[src/rtl/lcd_fb_writer_if.sv]
// Write-side bundle of the LCD framebuffer: pixel handshake, clear control and RAM write port.
// Handshake: a pixel transfers on a rising edge where px_valid and px_ready are both high;
// the requester holds px_x/px_y/px_index stable while px_valid is high and px_ready is low.
interface lcd_fb_writer_if #(
    parameter int ADDR_W = 19
);
    logic              px_valid;
    logic              px_ready;
    logic [9:0]        px_x;
    logic [9:0]        px_y;
    logic [3:0]        px_index;
    logic              clear_start;
    logic [3:0]        clear_index;
    logic              busy;
    logic              clear_done;
    logic              wr_en;
    logic [ADDR_W-1:0] wr_addr;
    logic [3:0]        wr_data;
    logic              state_dbg;

    modport slave (
        input  px_valid, px_x, px_y, px_index, clear_start, clear_index,
        output px_ready, busy, clear_done, wr_en, wr_addr, wr_data, state_dbg
    );

    modport master (
        output px_valid, px_x, px_y, px_index, clear_start, clear_index,
        input  px_ready, busy, clear_done, wr_en, wr_addr, wr_data, state_dbg
    );
endinterface

[src/rtl/lcd_fb_writer.sv]
// Framebuffer write port: single-pixel writes with coordinate-to-address conversion,
// plus a full-screen fill that sweeps every location once in ascending order.
module lcd_fb_writer #(
    parameter int H_RES    = 800,
    parameter int V_RES    = 480,
    parameter int FB_DEPTH = 384000,
    parameter int ADDR_W   = 19
) (
    input logic            clk,
    input logic            rst,
    lcd_fb_writer_if.slave fb
);
    localparam logic [0:0] ST_IDLE  = 1'b0;
    localparam logic [0:0] ST_CLEAR = 1'b1;

    localparam logic [31:0]       H_LIM = H_RES;
    localparam logic [31:0]       V_LIM = V_RES;
    localparam logic [ADDR_W-1:0] DEPTH = ADDR_W'(FB_DEPTH);

    logic [0:0]        state;
    logic [ADDR_W-1:0] cnt;
    logic [3:0]        idx_q;
    logic              wr_en_q;
    logic [ADDR_W-1:0] wr_addr_q;
    logic [3:0]        wr_data_q;
    logic              busy_q;
    logic              done_q;

    logic              px_ready_c;
    logic              px_fire;
    logic              px_in_range;
    logic [ADDR_W-1:0] px_addr;

    // A clear request in the same cycle wins over a presented pixel.
    assign px_ready_c  = (state == ST_IDLE) & ~fb.clear_start;
    assign px_fire     = fb.px_valid & px_ready_c;
    assign px_in_range = (32'(fb.px_x) < H_LIM) & (32'(fb.px_y) < V_LIM);
    assign px_addr     = ADDR_W'(32'(fb.px_y) * H_LIM + 32'(fb.px_x));

    always_ff @(posedge clk or posedge rst) begin
        if (rst) begin
            state     <= ST_IDLE;
            cnt       <= '0;
            idx_q     <= '0;
            wr_en_q   <= 1'b0;
            wr_addr_q <= '0;
            wr_data_q <= '0;
            busy_q    <= 1'b0;
            done_q    <= 1'b0;
        end else begin
            done_q <= 1'b0;
            if (state == ST_IDLE) begin
                // Out-of-range pixels complete the handshake but never reach the RAM.
                wr_en_q <= px_fire & px_in_range;
                if (px_fire & px_in_range) begin
                    wr_addr_q <= px_addr;
                    wr_data_q <= fb.px_index;
                end
                if (fb.clear_start) begin
                    state <= ST_CLEAR;
                    idx_q <= fb.clear_index;
                    cnt   <= '0;
                end
            end else begin
                // cnt reaching DEPTH means the last location was written on the previous edge.
                if (cnt == DEPTH) begin
                    state   <= ST_IDLE;
                    busy_q  <= 1'b0;
                    wr_en_q <= 1'b0;
                    done_q  <= 1'b1;
                end else begin
                    busy_q    <= 1'b1;
                    wr_en_q   <= 1'b1;
                    wr_addr_q <= cnt;
                    wr_data_q <= idx_q;
                    cnt       <= cnt + 1'b1;
                end
            end
        end
    end

    assign fb.px_ready   = px_ready_c;
    assign fb.busy       = busy_q;
    assign fb.clear_done = done_q;
    assign fb.wr_en      = wr_en_q;
    assign fb.wr_addr    = wr_addr_q;
    assign fb.wr_data    = wr_data_q;
    assign fb.state_dbg  = state;
endmodule

[src/flat_wrapper.sv]
// flat-port wrapper written by rule: the top's interface ports become plain ports
module lcd_fb_writer_flat 
#(
    parameter int H_RES    = 800,
    parameter int V_RES    = 480,
    parameter int FB_DEPTH = 384000,
    parameter int ADDR_W   = 19
)
  (clk, rst, fb_px_valid, fb_px_x, fb_px_y, fb_px_index, fb_clear_start, fb_clear_index, fb_px_ready, fb_busy, fb_clear_done, fb_wr_en, fb_wr_addr, fb_wr_data, fb_state_dbg);
  lcd_fb_writer_if #(.ADDR_W(ADDR_W)) fb_i ();
  input logic clk;
  input logic rst;
  input wire logic [$bits(fb_i.px_valid)-1:0] fb_px_valid;
  input wire logic [$bits(fb_i.px_x)-1:0] fb_px_x;
  input wire logic [$bits(fb_i.px_y)-1:0] fb_px_y;
  input wire logic [$bits(fb_i.px_index)-1:0] fb_px_index;
  input wire logic [$bits(fb_i.clear_start)-1:0] fb_clear_start;
  input wire logic [$bits(fb_i.clear_index)-1:0] fb_clear_index;
  output wire logic [$bits(fb_i.px_ready)-1:0] fb_px_ready;
  output wire logic [$bits(fb_i.busy)-1:0] fb_busy;
  output wire logic [$bits(fb_i.clear_done)-1:0] fb_clear_done;
  output wire logic [$bits(fb_i.wr_en)-1:0] fb_wr_en;
  output wire logic [$bits(fb_i.wr_addr)-1:0] fb_wr_addr;
  output wire logic [$bits(fb_i.wr_data)-1:0] fb_wr_data;
  output wire logic [$bits(fb_i.state_dbg)-1:0] fb_state_dbg;
  assign fb_i.px_valid = fb_px_valid;
  assign fb_i.px_x = fb_px_x;
  assign fb_i.px_y = fb_px_y;
  assign fb_i.px_index = fb_px_index;
  assign fb_i.clear_start = fb_clear_start;
  assign fb_i.clear_index = fb_clear_index;
  assign fb_px_ready = fb_i.px_ready;
  assign fb_busy = fb_i.busy;
  assign fb_clear_done = fb_i.clear_done;
  assign fb_wr_en = fb_i.wr_en;
  assign fb_wr_addr = fb_i.wr_addr;
  assign fb_wr_data = fb_i.wr_data;
  assign fb_state_dbg = fb_i.state_dbg;
  lcd_fb_writer #(.H_RES(H_RES), .V_RES(V_RES), .FB_DEPTH(FB_DEPTH), .ADDR_W(ADDR_W)) u_core (.clk(clk), .rst(rst), .fb(fb_i));
endmodule
[config.mk]
export PLATFORM = asap7
export DESIGN_NAME = lcd_fb_writer_flat
export DESIGN_NICKNAME = d
export VERILOG_FILES = /design/src/rtl/lcd_fb_writer_if.sv /design/src/rtl/lcd_fb_writer.sv /design/src/flat_wrapper.sv
export SDC_FILE = /design/constraint.sdc
export NUM_CORES = 1
export LEC_CHECK = 0
export BUFFER_PORTS_ARGS = -buffer_cell BUFx2_ASAP7_75t_R
export CAP_MARGIN = 10
export CORE_MARGIN = 0.75
export CORE_UTILIZATION = 30
export CORNER = BC
export CTS_CLUSTER_DIAMETER = 40
export DETAILED_ROUTE_END_ITERATION = 8
export GPL_TIMING_DRIVEN = 0
export SLEW_MARGIN = 15
export SYNTH_ARGS = -nofsm -noshare
export SYNTH_HDL_FRONTEND = slang
export SYNTH_SLANG_ARGS = --single-unit
[constraint.sdc]
# times in ps, capacitances in fF
create_clock -name clk -period 850 [get_ports clk]
set_clock_uncertainty 5 [all_clocks]
set_input_delay 85 -clock clk [delete_from_list [all_inputs] [get_ports clk]]
set_output_delay 85 -clock clk [all_outputs]
set_load 10 [all_outputs]
# ---- Word level (Yosys, flattened, before mapping)
# Cells that the tools add are included.
dict set report totals {
  reg_bits 50
  inputBits 32
  out_inout_bits 28
  wordCells 41
}
dict set report op_classes {
  n_addsub 2
  n_mul 1
  order_cmp 2
  eq_ne 2
  n_mux 15
  n_bitwise 6
  reduce_logical 5
}
# op n
set ops {}
lappend ops {{2-to-1 mux 19 bit} 6}
lappend ops {{adder 19 x 1 -> 19 bit, second input constant} 1}
lappend ops {{adder 19 x 10 -> 19 bit} 1}
lappend ops {{equality test 19 bit, second input constant} 1}
lappend ops {{multiplier 10 x 5 -> 14 bit, second input constant} 1}
lappend ops {{2-to-1 mux 4 bit} 3}
lappend ops {{< comparator 10 bit, second input constant} 1}
lappend ops {{< comparator 10 x 9 -> 1 bit, second input constant} 1}
lappend ops {{2-to-1 mux 1 bit} 6}
lappend ops {{AND reduction 2 bit} 3}
lappend ops {{AND 1 bit} 4}
lappend ops {{nonzero test 2 bit} 2}
lappend ops {{!= test 2 bit, second input constant} 1}
lappend ops {{inverter 1 bit} 2}

# ---- Longest topological paths before layout
# Gate-level depths: netlist of the first run.
dict set report depth {
  ltp_word 6
  depth_mapped 15
  mapped_depth_nobuf 14
}

# ---- Worst setup path after synthesis of the first run
# OpenSTA, ideal clock, no wires.
dict set report synth_path {
  kind {input to register}
  from {input fb_px_y[0]}
  to {register u_core.wr_addr_q[16], in the netlist u_core.fb.wr_addr[16]}
  setup_time_ps 14.7
  arrival_ps 418.3
  required_time_ps 830.3
  setup_slack_ps 412.0
  stages 15
  n_path_buf 1
  path_cell_list {BUFx2 INVx1 NAND2x1 XNOR2x2 XNOR2x2 FAx1 AO21x1 OA211x2 AO221x1 AO221x1 AO21x1 XNOR2x2 AND3x1 XOR2x2 AO21x1}
}
dict set report synth_between {
  elab_chain_len 5
  word_cells_on_any_way 9
  classes_between {1 x add/sub; 1 x mul; 1 x order compare; 2 x mux; 2 x bitwise; 2 x reduce/logical}
}
# element line_no
set synth_lines {}
lappend synth_lines {{start: declaration} flat_wrapper.sv:15} ;# input wire logic [$bits(fb_i.px_y)-1:0] fb_px_y;
lappend synth_lines {{branches (longest 5 deep; another with adder 19 x 10 -> 19 bit)} --}
lappend synth_lines {{end signal: assignment} lcd_fb_writer.sv:56} ;# wr_addr_q <= px_addr;
lappend synth_lines {{end signal: assignment} lcd_fb_writer.sv:74} ;# wr_addr_q <= cnt;
lappend synth_lines {{end: declaration} lcd_fb_writer.sv:24} ;# logic [ADDR_W-1:0] wr_addr_q;
# Several ways; the timed one is not identified. The select of a mux whose other input is x is not followed.
# A chain may end at the register's enable or synchronous reset.

# ---- Worst setup path in the final report of the first run
# Ends and elaborated chain as after synthesis.

==> results of run 1 <==
[worst reg2reg max path, delay by kind of cell, from the launching register on]
kind             cells  stage delay [ps]
XOR/XNOR             1               12
AND/OR/NAND/NOR      9              269
flip-flops           1               60
[registers in the layout (all words and copies together) (netlist names)]
register              flops
u_core.fb.clear_done      1
u_core.fb.state_dbg       1
u_core.fb.wr_en           1
u_core.fb.wr_addr        19
u_core.fb.busy            1
u_core.cnt               19
u_core.idx_q              4
u_core.fb.wr_data         4
[report_power, final]
group / switching [mW] / internal [mW] / leakage, nW
clock: 0.0277 / 0.0289 / 0.805
sequential: 0.0164 / 0.0957 / 5.83
combinational: 0.0854 / 0.0718 / 31.5
total: 0.130 / 0.196 / 38.1
[path summary, 6_finish.rpt]
path	from	to	slack, ps	depth (start not counted)
max	fb_px_y[0]	u_core.fb.wr_addr[16]$_DFFE_PP0P_	436	15
min	u_core.fb.wr_data[3]$_DFFE_PP0P_	u_core.fb.wr_data[3]$_DFFE_PP0P_	34	1
max reg2reg	u_core.cnt[0]$_DFFE_PP0P_	u_core.cnt[18]$_DFFE_PP0P_	492	10
min reg2reg	u_core.fb.wr_data[3]$_DFFE_PP0P_	u_core.fb.wr_data[3]$_DFFE_PP0P_	34	1
max in group asynchronous	rst	u_core.fb.clear_done$_DFF_PP0_	735	2
min in group asynchronous	rst	u_core.fb.wr_data[2]$_DFFE_PP0P_	70	2
[metrics by stage]
stage | utilization | std cells | setup WS [ps] | hold slack (ps) | total power, mW
finish | 0.356 | 662 | 436 | 34.2 | 0.326
CTS | 0.356 | 662 | 437 | 34.6 | 0.328
detailed placement | 0.351 | 654 | 391 | 34.5 | 0.272
floorplan | - | 495 | 412 | 32.2 | 0.248
global route | 0.356 | 662 | 429 | 35.8 | 0.337
global placement | 0.351 | 654 | 395 | 33.8 | 0.271
[layout make-up]
class | instances | area [um2] | area share
Tap cell | 102 | 2.97 | 0.0439
Clock buffer | 8 | 0.991 | 0.0146
Sequential cell | 50 | 19.0 | 0.280
Multi-Input combinational cell | 313 | 34.2 | 0.505
Timing Repair Buffer | 57 | 4.16 | 0.0613
Inverter | 58 | 2.55 | 0.0376
Buffer | 24 | 1.76 | 0.0260
Tie cell | 50 | 2.19 | 0.0323
[cells in the final DEF (no fill, tap or decap), drive strengths merged, types with 17 or more instances in the layout]
cell type	n
AND2	29
AO21	33
AOI21	17
BUF	89
OA21	17
OA211	24
TIEHI	50
INV	58
AND3	18
XNOR2	28
DFFASRHQN	50
NAND2	40
OR3	17
[cell families after synthesis]
| logic type | Yosys count | synth area share |
|---|---|---|
| compound gates | 119 | 0.231 |
| xor+xnor | 33 | 0.0923 |
| fa+ha+maj | 10 | 0.0292 |
| buf+inv | 82 | 0.0748 |
| flops | 50 | 0.330 |
| other cells | 1 | 0.000760 |
| simple gates | 151 | 0.243 |
[layer usage]
metal,vias to the layer above,share of wire,track usage
M7,-,0,0
M6,0,0,0
M5,0,0.028,0.0139
M4,28,0.084,0.0147
M3,216,0.51,0.134
M2,2350,0.38,0.144
M1,1664,-,-
==> results by group, run 1 <==
Logic synthesis
  – Post-synthesis average cell area: 0.129 um2
  – Synth top area share: 0.330
  – Synth warn: 1
  – Top post-synthesis cells by area: DFFASRHQNx1, XNOR2x2, NAND2x1, AO21x1, OA211x2
  – Seq cells post-synth: 50
  – Synthesized area: 57.5 um2
  – Post-synth top area cell: DFFASRHQNx1
  – Most used DFF post-synth: DFFASRHQNx1
  – Synth cell count leaders: INVx1, DFFASRHQNx1, NAND2x1, AO21x1, AND2x2
  – Async SR Flop Fraction: 1.00
  – Cells after Synth: 446
  – Most frequent cell after synthesis: INVx1
  – Seq/Total Area, Yosys: 0.330
  – Synth cell types: 37

Global route
  – Vias in the first global route: 3993
  – Largest net degree at the start of global routing: 51
  – First-pass GRT wire length: 1.93 mm
  – Grt ovf: 0
  – Gr usage total: 0.0635

Placement
  – Dpl hpwl: 954 um
  – Area after DPL: 66.8 um2
  – Port Buffer Count: 57
  – Gpl congestion: 0.539

Detailed routing
  – Vias per inst: 6.43
  – WL/cell: 1.81 um
  – Initial DRC count: 99
  – Routed wl M3: 609 um
  – M2 Routed Length: 452 um
  – Initial DRT Pass Iterations: 4
  – DR WL M4: 100 um
  – Vias: 4258
  – DRT Wirelength: 1.20 mm
  – Remaining antenna violation count: 0
  – DRC Markers: 0

Critical path
  – Critical path type: primary input to flip-flop
  – Worst-path cell chain: BUFx2, INVx1, NAND2x1, XNOR2x2, XNOR2x2, FAx1, AO21x1, OA211x2, AO221x1, AO221x1, AO21x1, XNOR2x2, AND3x1, XOR2x2, AO21x1
  – Slowest cell on crit path: XNOR2x2
  – Crit-path leading delay family: compound AO/OA/AOI/OAI gates
  – CP max FO: 9
  – Worst Path Buf+Inv: 2
  – CP endpoint kind: flip-flop
  – Crit path arrival time: 440 ps
  – Startpoint Class: primary input
  – WP data required: 876 ps
  – Crit-path max cell delay: 29 ps

Power and ir drop
  – Power Density: 4810 nW/um2
  – Leak pwr: 38.1 nW
  – Peak supply drop: 1380 uV

Finish
  – Design area: 67.8 um2
  – ANT cells: 0
  – Filler cells: 947
  – Share of layout cells above drive strength 1: 0.380
  – Nets: 596
  – Layout overhead on the synthesized area: 17.9%

Clocking
  – Setup bufs post-CTS: 0
  – Root buf cell: BUFx4
  – CTS Buffer Depth: 2
  – CTS tree: built
  – CTS Hold Bufs: 0
  – Post-CTS sizing: 0
  – CTS Buf Count: 5
  – Worst-path clk slew: 20 ps
  – Clock Sinks: 50
  – Worst-Skew Late Latency: 43 ps
  – H-Tree Depth: 2

Min path
  – Hold Path Class: flip-flop to flip-flop

Floorplanning
  – Ports: 60
  – Die H: 15.3 um
  – Chip width: 15.3 um
  – Core Region: 190 um2
  – Die Area: 236 um2
  – Starting density of the core: 0.302
  – Rows: 51

Timing
  – Tmin final: 414 ps
  – Worst slew pin tran: 171 ps
  – Setup Total Neg Slack: 0 ps
  – # setup viols final: 0
  – Period utilization: 0.487
  – Slew headroom: 0.467
  – Fin. Hold Viols: 0
  – Final Slew Violations: 0
  – Maximum clock frequency: 2420 MHz
  – RSZ-0062 raised after global routing: false

Outcome
  – Status: finished clean

Run
  – Max_cap viols: 0
Power figures use the tool's default switching activity.
==> run 2: changes to the inputs <==
- ABC_AREA: default -> 1
- clock period: 850 -> 410 ps (I/O delays scaled with it)
==> run 2 against run 1 <==
Compared with the run above:
- sequential share of layout area is 0.55 points lower
- register-to-register slack worse by 400 ps
- final cell count is 3.8% higher
- final area is 2.0% higher
- area after synthesis is 2.9% higher
- die area is 2.6% higher
- utilization is 0.29 points higher
- synthesized cell count is 6.1% higher
- largest power group unchanged
==> results by group, run 2 <==
Outcome
  – Status: finished clean

Finish
  – Share of layout cells above drive strength 1: 0.301
  – Post-route insts no fill: 687
  – Nets: 621
  – Final core occ: 0.359
  – Commonest non-fill, non-tap cell in the layout: INVx1
  – Layout overhead on the synthesized area: 16.9%
  – Commonest non-fill, non-tap cells in the layout: INVx1, BUFx2, DFFASRHQNx1, TIEHIx1, AO21x1
  – ANT cells: 0

Clocking
  – CTS tree: built
  – Post-CTS sizing: 0
  – Worst-Skew Late Latency: 44 ps
  – Clock Sinks: 50
  – Worst-path clk slew: 21 ps
  – H-Tree Depth: 2
  – Root buf cell: BUFx4
  – CTS Buffer Depth: 2
  – CTS Hold Bufs: 0
  – Setup bufs post-CTS: 0
  – CTS Buf Count: 5

Detailed routing
  – Initial DRT Pass Iterations: 2
  – DRT Wirelength: 1.24 mm
  – WL/cell: 1.80 um
  – Remaining antenna violation count: 0
  – DRC Markers: 0
  – Vias: 4386
  – Vias per inst: 6.38
  – Initial DRC count: 65

Placement
  – Port Buffer Count: 55
  – Gpl congestion: 0.542
  – Placed cell count: 679
  – Dpl hpwl: 985 um

Logic synthesis
  – Most frequent cell after synthesis: INVx1
  – Post-synthesis average cell area: 0.125 um2
  – Seq/Total Area, Yosys: 0.320
  – Most used DFF post-synth: DFFASRHQNx1
  – Synthesized area: 59.2 um2
  – Seq cells post-synth: 50
  – Post-synth top area cell: DFFASRHQNx1
  – Synth warn: 1
  – Synth top area share: 0.320
  – Async SR Flop Fraction: 1.00
  – Cells after Synth: 473
  – Synth cell count leaders: INVx1, DFFASRHQNx1, AO21x1, NAND2x1, NOR2x1
  – Synth cell types: 34
  – Top post-synthesis cells by area: DFFASRHQNx1, AO21x1, NAND2x1, INVx1, AOI21x1

Power and ir drop
  – Tot Pwr: 383 uW
  – Leak pwr: 42.0 nW
  – Peak supply drop: 2030 uV
  – Power Density: 5540 nW/um2

Timing
  – RSZ-0062 raised after global routing: false
  – Setup Total Neg Slack: 0 ps
  – Worst slew pin tran: 166 ps
  – Tmin final: 344 ps
  – # setup viols final: 0
  – Fin. Hold Viols: 0
  – Final Slew Violations: 0
  – Period utilization: 0.840
  – Maximum clock frequency: 2900 MHz
  – Slew headroom: 0.483

Critical path
  – R2R Path Start: u_core.cnt[2]$_DFFE_PP0P_
  – R2R Path End: u_core.fb.wr_addr[3]$_DFFE_PP0P_
  – Slowest cell on crit path: FAx1
  – CP endpoint kind: flip-flop
  – Most frequent CP cell: NAND2x2
  – Crit path arrival time: 370 ps
  – Internal reg-to-reg setup slack: 96 ps
  – Startpoint Class: primary input
  – CP max FO: 6
  – Crit-path max cell delay: 61 ps
  – Worst-path cell chain: BUFx2, BUFx3, AND2x4, INVx2, OA21x2, XOR2x2, FAx1, FAx1, AND2x2, NAND2x2, NOR2x2, NAND2x2, NOR2x2, NAND2x2, XOR2x1, NOR2x1, OAI21x1
  – FF-to-FF path depth: 10
  – Critical path type: primary input to flip-flop
  – WP data required: 436 ps

Floorplanning
  – Core Region: 193 um2
  – Starting density of the core: 0.307
  – Ports: 60
  – Die H: 15.5 um
  – Rows: 51
  – Chip width: 15.5 um
  – Die Area: 242 um2

Global route
  – Gr usage total: 0.0634
  – First-pass GRT wire length: 2.00 mm
  – Grt ovf: 0
  – Largest net degree at the start of global routing: 51
  – Vias in the first global route: 4080

Min path
  – Hold path start: fb_clear_index[3]
  – Hold Path Class: primary input to flip-flop
  – Worst Hold Endpoint: u_core.idx_q[3]$_DFFE_PP0P_
  – Hold path cells: 2

Run
  – Max_cap viols: 0
-- run 2: per-layer routing --
metal | wire length [um] | track usage | up-vias
M4 | 99 | 0.0156 | 32
M6 | 0 | 0 | 0
M3 | 613 | 0.130 | 232
M7 | 0 | 0 | -
M5 | 26 | 0.0118 | 0
M1 | - | - | 1702
M2 | 500 | 0.150 | 2420
-- run 2: how the worst max path moves through the flow --
stage | start | endpoint | slack (ps) | depth (start not counted)
after floorplan | fb_px_y[1] | u_core.fb.wr_addr[17]$_DFFE_PP0P_ | 55 | 16
after global placement | fb_px_y[1] | u_core.fb.wr_addr[17]$_DFFE_PP0P_ | 23 | 17
after detailed placement | fb_px_y[1] | u_core.fb.wr_addr[17]$_DFFE_PP0P_ | 20 | 17
after CTS | fb_px_y[1] | u_core.fb.wr_addr[17]$_DFFE_PP0P_ | 66 | 17
after global routing | fb_px_y[1] | u_core.fb.wr_addr[17]$_DFFE_PP0P_ | 54 | 17
final | fb_px_y[1] | u_core.fb.wr_addr[17]$_DFFE_PP0P_ | 66 | 17
-- run 2: final cells by class --
class / instances / area, um2
inverters: 89 / 4.02
well taps: 102 / 2.97
plain buffers: 20 / 1.90
clock inverters: 2 / 0.146
multi-input cells: 313 / 34.3
tie cells: 50 / 2.19
fillers: 967 / 123
flip-flops and latches: 50 / 19.0
clock buffers: 6 / 0.685
repair buffers: 55 / 4.01
-- run 2: critical path, delay by kind of cell --
kind	cells	cell delay [ps]
adder cells (fa/ha/maj)	2	87
XOR/XNOR	2	43
buffers and inverters	3	42
AND/OR/NAND/NOR	8	121
AO/OA/AOI/OAI	2	32
-- run 2: kinds of logic after synthesis --
group                      after synthesis  share of synthesized area
adders and majority gates                7                     0.0217
AOI/OAI and AO/OA                      140                      0.255
and+or+nand+nor                        146                      0.247
DFF                                     50                      0.320
buffers and inverters                  109                     0.0998
other                                    1                   0.000739
xor gates and xnor gates                20                     0.0549
-- run 2: through the flow --
stage          hold WS [ps]  instance area, um2  setup WS [ps]
2_1_floorplan          32.8                61.3           54.9
3_3_place_gp           35.8                68.3           23.5
3_5_place_dp           36.0                68.3           19.6
4_1_cts                1.56                69.2           66.1
5_1_grt               0.362                69.2           53.8
6_report               2.49                69.2           65.6
-- run 2: where the power goes --
group,internal [mW],switching [mW],total (mW)
clock,0.0431,0.0616,0.105
sequential,0.129,0,0.129
combinational,0.0618,0.0871,0.149
==> run 3: changes to the inputs <==
- clock period: 410 -> 320 ps (I/O delays scaled with it)
==> run 3 against run 2 <==
Compared with the run above:
- final area rose by 0.93%
- global-route usage rose by 0.11 points
- die area did not move
- critical path depth fell by 7
- highest routed layer unchanged
- clock power rose by 15%
- largest power group unchanged
- clock-buffer cell count fell by 1
- largest cell class unchanged
- worst hold slack improved by 1.9 ps
- non-clock buffer count rose by 9
==> results by group, run 3 (synthesized netlist as in run 2, its figures left out) <==
Outcome
  – Status: finished clean

Floorplanning
  – Die H: 15.5 um
  – Rows: 51
  – Die Area: 242 um2
  – Chip width: 15.5 um
  – Starting density of the core: 0.307
  – Core Region: 193 um2
  – Ports: 60

Clocking
  – CTS Buf Count: 5
  – Clock Sinks: 50
  – H-Tree Depth: 2
  – CTS Buffer Depth: 2
  – CTS tree: built
  – Worst-path clk slew: 24 ps
  – Root buf cell: BUFx4
  – Worst-Skew Late Latency: 44 ps

Detailed routing
  – M2 Routed Length: 514 um
  – DRC Markers: 0
  – WL/cell: 1.82 um
  – Initial DRT Pass Iterations: 3
  – DRT Wirelength: 1.26 mm
  – Top Metal Used: M5
  – Remaining antenna violation count: 0
  – DR WL M4: 95 um
  – Routed wl M3: 628 um
  – Vias: 4457
  – Vias per inst: 6.41
  – Initial DRC count: 145

Finish
  – Nets: 630
  – Post-route insts no fill: 695
  – Multi-input gate area: 34.3 um2
  – Register area: 19.0 um2
  – Commonest non-fill, non-tap cell in the layout: INVx1
  – ANT cells: 0
  – Commonest non-fill, non-tap cells in the layout: INVx1, BUFx2, DFFASRHQNx1, TIEHIx1, AO21x1
  – Filler cells: 979
  – Layout overhead on the synthesized area: 17.9%
  – Share of layout cells above drive strength 1: 0.310
  – Design area: 69.8 um2

Placement
  – Gpl congestion: 0.524
  – Placed cell count: 679
  – Dpl hpwl: 1.01 mm
  – Area after DPL: 68.7 um2
  – Port Buffer Count: 55

Critical path
  – CP endpoint kind: flip-flop
  – Startpoint Class: flip-flop
  – Crit path arrival time: 347 ps
  – CP max FO: 10
  – WP data required: 358 ps
  – Critical path type: flip-flop to flip-flop

Global route
  – Grt ovf: 0
  – Gr usage total: 0.0645
  – Vias in the first global route: 4235
  – Largest net degree at the start of global routing: 51
  – First-pass GRT wire length: 2.07 mm

Power and ir drop
  – NetSw: 192 uW
  – Comb power frac: 0.408
  – Power Density: 6940 nW/um2
  – Sequential power share: 0.342
  – Leak pwr: 42.6 nW
  – Switching part of the total: 0.398
  – Internal power component: 292 uW
  – Tot Pwr: 484 uW
  – Clk pwr share: 0.250
  – Peak supply drop: 2120 uV

Timing
  – Worst slew pin tran: 183 ps
  – Period utilization: 0.964
  – Final Slew Violations: 0
  – Tmin final: 309 ps
  – Fin. Hold Viols: 0
  – RSZ-0062 raised after global routing: false
  – Maximum clock frequency: 3240 MHz
  – Slew headroom: 0.429
  – # setup viols final: 0
  – Setup Total Neg Slack: 0 ps

Run
  – Max_cap viols: 0

Min path
  – Hold Path Class: primary input to flip-flop
-- run 3: cell types whose count changed in the layout (fill, tap and decap cells not counted), sizes merged --
cell | previous run | this run
BUF | 81 | 89
-- run 3: cell type report --
cell class                      count  area share
Clock inverter                      2     0.00251
Inverter                           89      0.0581
Tie cell                           50      0.0313
Tap cell                          102      0.0426
Clock buffer                        5     0.00731
Buffer                             18      0.0242
Multi-Input combinational cell    313       0.491
Sequential cell                    50       0.272
Timing Repair Buffer               66      0.0712
-- run 3: worst paths after layout --
check / startpoint / endpoint / slack [ps] / cells past startpoint
max: u_core.cnt[2]$_DFFE_PP0P_ / u_core.fb.wr_addr[3]$_DFFE_PP0P_ / 11 / 10
min: fb_clear_index[2] / u_core.idx_q[2]$_DFFE_PP0P_ / 4 / 3
max reg2reg: u_core.cnt[2]$_DFFE_PP0P_ / u_core.fb.wr_addr[3]$_DFFE_PP0P_ / 11 / 10
min reg2reg: u_core.fb.wr_addr[16]$_DFFE_PP0P_ / u_core.fb.wr_addr[16]$_DFFE_PP0P_ / 35 / 1
max in group asynchronous: rst / u_core.fb.wr_addr[17]$_DFFE_PP0P_ / 254 / 2
min in group asynchronous: rst / u_core.fb.wr_addr[2]$_DFFE_PP0P_ / 9 / 2
-- run 3: critical path, stage by stage (launching register included) --
cell and delay [ps]:
DFFASRHQNx1 51, INVx1 17, OR4x1 27, OR4x1 23, OR5x1 36, NAND2x1 24, AND2x2 32, INVx2 19
BUFx3 25, OA211x2 30, AO21x1 16
-- run 3: per-layer routing --
metal / global-route usage / vias to the layer above
M3: 0.135 / 204
M7: 0 / -
M4: 0.0159 / 29
M2: 0.150 / 2507
M6: 0 / 0
M5: 0.0115 / 0
M1: - / 1717
-- run 3: repair_timing --
action,in CTS,in global routing
pin swaps,5,12
resized for setup,0,3
setup buffers,2,5
hold endpoints to repair,4,0
setup endpoints to repair,1,2
hold buffers,4,0
-- run 3: power groups by stage --
stage                     clock network [mW]  logic, mW  registers (mW)
after floorplan                            0      0.173           0.171
after global placement                     0      0.192           0.171
after detailed placement                   0      0.194           0.171
after CTS                              0.122      0.199           0.165
after global routing                   0.128      0.207           0.165
final                                  0.121      0.198           0.165
-- run 3: per-stage QoR --
step / hold WS (ps) / worst slack, ps / util
2_1_floorplan: 29.9 / -20.2 / -
3_3_place_gp: 34.3 / -57.3 / 0.356
3_5_place_dp: 35.0 / -60.4 / 0.357
4_1_cts: 5.30 / 0.385 / 0.363
5_1_grt: 3.54 / 0.246 / 0.362
6_report: 4.43 / 11.5 / 0.362
